==> src/rtl/counter_updown_mod_if.sv <==
// Bus between a counter_updown_mod stage and its user.
// Carries load/enable/direction controls, the count state, the terminal count and the wrap pulse.
interface counter_updown_mod_if #(
    parameter int unsigned WIDTH = 12
);
    logic             load;
    logic [WIDTH-1:0] d;
    logic             cep;
    logic             cet;
    logic             up;
    logic [WIDTH-1:0] q;
    logic             tc;
    logic             wrap;

    modport master (
        output load, d, cep, cet, up,
        input  q, tc, wrap
    );

    modport slave (
        input  load, d, cep, cet, up,
        output q, tc, wrap
    );
endinterface

==> src/rtl/counter_updown_mod.sv <==
// Presettable modulo-N up/down counter with dual enables, a cascadable terminal count
// and a registered wrap pulse. Priority on each clock edge: clr, then load, then count, then hold.
module counter_updown_mod #(
    parameter int unsigned      WIDTH   = 12,
    parameter longint unsigned  MODULUS = 4096
) (
    input  logic                  clk,
    input  logic                  clr,
    counter_updown_mod_if.slave   bus
);
    // Largest reachable count; MODULUS may equal 2**WIDTH, so take MODULUS-1 in 64 bits first.
    localparam logic [WIDTH-1:0] MAX_Q = WIDTH'(MODULUS - 64'd1);

    logic [WIDTH-1:0] q_r;
    logic [WIDTH-1:0] q_nxt;
    logic             wrap_r;
    logic             wrap_nxt;

    // Next-state selection for load, count and hold.
    always_comb begin
        q_nxt    = q_r;
        wrap_nxt = 1'b0;
        if (bus.load) begin
            q_nxt = (bus.d > MAX_Q) ? MAX_Q : bus.d;
        end else if (bus.cep && bus.cet) begin
            if (bus.up) begin
                if (q_r >= MAX_Q) begin
                    q_nxt    = '0;
                    wrap_nxt = 1'b1;
                end else begin
                    q_nxt = q_r + WIDTH'(1);
                end
            end else begin
                if (q_r == '0) begin
                    q_nxt    = MAX_Q;
                    wrap_nxt = 1'b1;
                end else begin
                    q_nxt = q_r - WIDTH'(1);
                end
            end
        end
    end

    always_ff @(posedge clk) begin
        if (clr) begin
            q_r    <= '0;
            wrap_r <= 1'b0;
        end else begin
            q_r    <= q_nxt;
            wrap_r <= wrap_nxt;
        end
    end

    assign bus.q    = q_r;
    assign bus.wrap = wrap_r;
    // Zero-cycle path so a following stage's cet sees this stage's terminal state.
    assign bus.tc   = bus.cet & (bus.up ? (q_r == MAX_Q) : (q_r == '0));
endmodule

==> src/flat_wrapper.sv <==
// flat-port wrapper written by rule: the top's interface ports become plain ports
module counter_updown_mod_flat 
#(
    parameter int unsigned      WIDTH   = 12,
    parameter longint unsigned  MODULUS = 4096
)
  (clk, clr, bus_load, bus_d, bus_cep, bus_cet, bus_up, bus_q, bus_tc, bus_wrap);
  counter_updown_mod_if #(.WIDTH(WIDTH)) bus_i ();
  input  logic clk;
  input  logic clr;
  input wire logic [$bits(bus_i.load)-1:0] bus_load;
  input wire logic [$bits(bus_i.d)-1:0] bus_d;
  input wire logic [$bits(bus_i.cep)-1:0] bus_cep;
  input wire logic [$bits(bus_i.cet)-1:0] bus_cet;
  input wire logic [$bits(bus_i.up)-1:0] bus_up;
  output wire logic [$bits(bus_i.q)-1:0] bus_q;
  output wire logic [$bits(bus_i.tc)-1:0] bus_tc;
  output wire logic [$bits(bus_i.wrap)-1:0] bus_wrap;
  assign bus_i.load = bus_load;
  assign bus_i.d = bus_d;
  assign bus_i.cep = bus_cep;
  assign bus_i.cet = bus_cet;
  assign bus_i.up = bus_up;
  assign bus_q = bus_i.q;
  assign bus_tc = bus_i.tc;
  assign bus_wrap = bus_i.wrap;
  counter_updown_mod #(.WIDTH(WIDTH), .MODULUS(MODULUS)) u_core (.clk(clk), .clr(clr), .bus(bus_i));
endmodule
==> config.mk <==
export PLATFORM = ihp-sg13g2
export DESIGN_NAME = counter_updown_mod_flat
export DESIGN_NICKNAME = d
export VERILOG_FILES = /design/src/rtl/counter_updown_mod_if.sv /design/src/rtl/counter_updown_mod.sv /design/src/flat_wrapper.sv
export SDC_FILE = /design/constraint.sdc
export NUM_CORES = 1
export LEC_CHECK = 0
export CAP_MARGIN = 20
export CORE_MARGIN = 35
export CORE_UTILIZATION = 40
export DETAILED_ROUTE_END_ITERATION = 6
export DONT_BUFFER_PORTS = 1
export GPL_TIMING_DRIVEN = 0
export PLACE_DENSITY_LB_ADDON = 0.05
export SETUP_SLACK_MARGIN = 0.3
export SYNTH_ARGS = -nofsm -noshare
export SYNTH_HDL_FRONTEND = slang
export SYNTH_SLANG_ARGS = --single-unit
==> constraint.sdc <==
create_clock -name clk -period 1.3 [get_ports clk]
set_input_delay 0.195 -clock clk [delete_from_list [all_inputs] [get_ports clk]]
set_output_delay 0.195 -clock clk [all_outputs]
set_load 0.1 [all_outputs]
==> impl_metrics.tcl <==
set metrics [dict create \
    status "complete, but fails checks" \
    violations "negative setup slack" \
    multi_input_area_um2 1070 \
    routed_wl_mm 4.42 \
    r2r_cells 14 \
    row_count 16 \
    arrival_ns 1.79 \
    wl_metal3_mm 2.07 \
    drv_fanout 0 \
    powerDensity_nw_per_um2 456 \
    cts_buffer_depth 2 \
    r2r_setup_slack_ns -0.45 \
    syn-instance-count 119 \
    final_common_cell "buf_1" \
    synth_largest_area_cell "dfrbpq_1" \
    clk_pin_slew_ns 0.08 \
    final_area_um2 2150 \
    firstDrtPassIters 4 \
    dr.first_iter.drc_count 44 \
    die_x_um 135 \
    post-route-period-util 1.34 \
    metal4WireLength_um 81 \
    min_to "u_core.bus.q[5]" \
    initial_core_util 0.433 \
    seq_area_um2 657 \
    r2r_end "u_core.bus.q[10]" \
    yosys_warnings 1 \
    wl_per_cell_um 27.3 \
    netlist_area_um2 1700 \
    synth_cell_types 29 \
    grt_pass1_vias 913 \
    critPathMaxFanout 4 \
    cp-start-kind "register" \
    gp_congestion 0.503 \
    period_needed_ns 1.75 \
    peakVddDrop_mv 3.01 \
    area_growth_pct 26.8 \
    synth_top_area_frac 0.375 \
    fin_cells 162 \
    htreeDepth 1 \
    drcViolationCount 0 \
    tap_cells 0 \
    clock-root-buffer "buf_2" \
    finalHoldViolCount 0 \
    max_cap_violations 0 \
    cp.required_ns 1.34 \
    hold_path_depth 2 \
    hpwl_mm 3.43 \
    insertedDiodeCount 0 \
    die_area_um2 18300 \
    grt_max_degree 10 \
    antenna_found_initial 0 \
    routed_via_density 5.91 \
    holdCritStartpoint "bus_d[5]" \
    dieHeight_um 135 \
    ant_nets 0 \
    fin_ws_ns -0.446 \
    clock_skew_ns 0.000477 \
    num-fill-cells 233 \
    tritoncts "built" \
    port_buffers 0 \
    io_pins 32 \
    ys_seq_elements 13 \
    setup-tns-final_ns -1.13 \
    grt_overflow 0 \
    num_vias 957 \
    rsz0062_at_grt "yes" \
    rr_startpoint "u_core.bus.q[0]" \
    crit_path_end_kind "register" \
    wl_metal2_mm 2.28 \
    min_path_type "input port to register" \
    fmax_mhz 573 \
    cts.sinks 13 \
    leakage_nw 119 \
    grt_use_total 0.0318 \
    cts_buffers 3 \
    insertion_delay_ns 0.18 \
    whs_ns 0.117 \
    ys_seq_area_frac 0.375 \
    final_cell_mix "buf_1, tiehi, o21ai_1, dfrbpq_2" \
    slew-limit-headroom 0.791 \
    final_core_util 0.550 \
    grt_first_pass_wirelength_mm 6.31 \
    dp_cells 135 \
    synthTopCellsByArea "dfrbpq_1, xnor2_1, a21oi_1" \
    crit_type "register to register" \
    syn_avg_cell_area_um2 14.3 \
    drive_above_1_share 0.210 \
    setup_viol 8 \
    max_slew.worst_pin.slew_ns 0.525 \
    fin_nets 181 \
    cts_hold_buffers 0 \
    slew_violations 0 \
    dpl_cell_area_um2 1850 \
    coreArea_um2 3920 \
]
[layer usage]
layer	up-vias	share of wire	track usage
Metal5	-	0	0
Metal2	432	0.51	0.0740
Metal4	0	0.018	0
Metal3	19	0.47	0.0549
Metal1	506	-	-
[power breakdown]
group / switching (mW) / total, mW / internal, mW
Combinational: 0.0769 / 0.150 / 0.0727
Clock: 0.0901 / 0.139 / 0.0490
Sequential: 0.120 / 0.693 / 0.573
Total: 0.287 / 0.982 / 0.695
[cells in the mapped netlist]
cell,n
a21o_1,3
a21oi_1,15
a221oi_1,1
a22oi_1,2
and2_1,3
and3_1,2
and4_2,1
buf_1,3
buf_8,1
dfrbpq_1,13
inv_1,3
mux2_1,1
nand2_1,11
nand2b_1,3
nand3_1,5
nand3b_1,1
nand4_1,3
nor2_1,9
nor2b_1,3
nor3_1,6
nor4_1,3
nor4_2,1
o21ai_1,11
or2_1,1
or3_1,1
or4_1,1
tiehi,1
xnor2_1,10
xor2_1,1
[repair_timing]
item | in CTS | in global routing
pin swaps | 2 | 13
setup endpoints to repair | 13 | 14
setup buffers | 14 | 9
gates cloned | 0 | 0
gates resized for setup | 4 | 12
[sequential cells by signal (all words and copies together), names as in the netlist]
name / count
u_core.bus.q: 12
u_core.bus.wrap: 1
[critical path: stages, from the launching register on]
cell and delay, ns:
dfrbpq_2 0.33, buf_8 0.13, nor4_2 0.10, nand3_1 0.15
buf_1 0.11, buf_1 0.07, buf_1 0.06, buf_1 0.06
buf_1 0.07, buf_1 0.07, buf_1 0.06, buf_1 0.06
buf_1 0.07, mux2_1 0.12, a221oi_1 0.13
[cell type report]
class / instances / area share
buffer: 4 / 0.0211
clock buffer: 3 / 0.0126
clock inverter: 1 / 0.00253
inverter: 3 / 0.00758
multi-input combinational: 98 / 0.497
sequential: 13 / 0.305
tie: 13 / 0.0438
timing repair buffer: 27 / 0.110
[cells by family after synthesis]
group / Yosys count / share of synthesized area
compound gates: 32 / 0.183
buf+inv: 7 / 0.0363
mux: 1 / 0.0107
xor+xnor: 11 / 0.0940
other cells: 1 / 0.00427
flops: 13 / 0.375
simple gates: 54 / 0.297
[worst max-delay path by stage]
stage	start	end	slack, ns	cells after the start
floorplan	u_core.bus.q[0]	bus_tc	-0.27	6
detailed placement	u_core.bus.q[0]	bus_tc	-0.50	6
global placement	u_core.bus.q[0]	bus_tc	-0.47	6
global route	u_core.bus.q[0]	u_core.bus.q[10]	-0.53	14
CTS	u_core.bus.q[0]	bus_tc	-0.44	6
finish	u_core.bus.q[0]	u_core.bus.q[10]	-0.45	14
[stage by stage]
stage	worst slack, ns	power, mW
floorplan	-0.271	0.788
global placement	-0.474	0.815
detailed placement	-0.496	0.821
CTS	-0.437	0.967
global route	-0.533	1.02
finish	-0.446	0.982
Note: power is estimated with default switching activity, not from simulation.
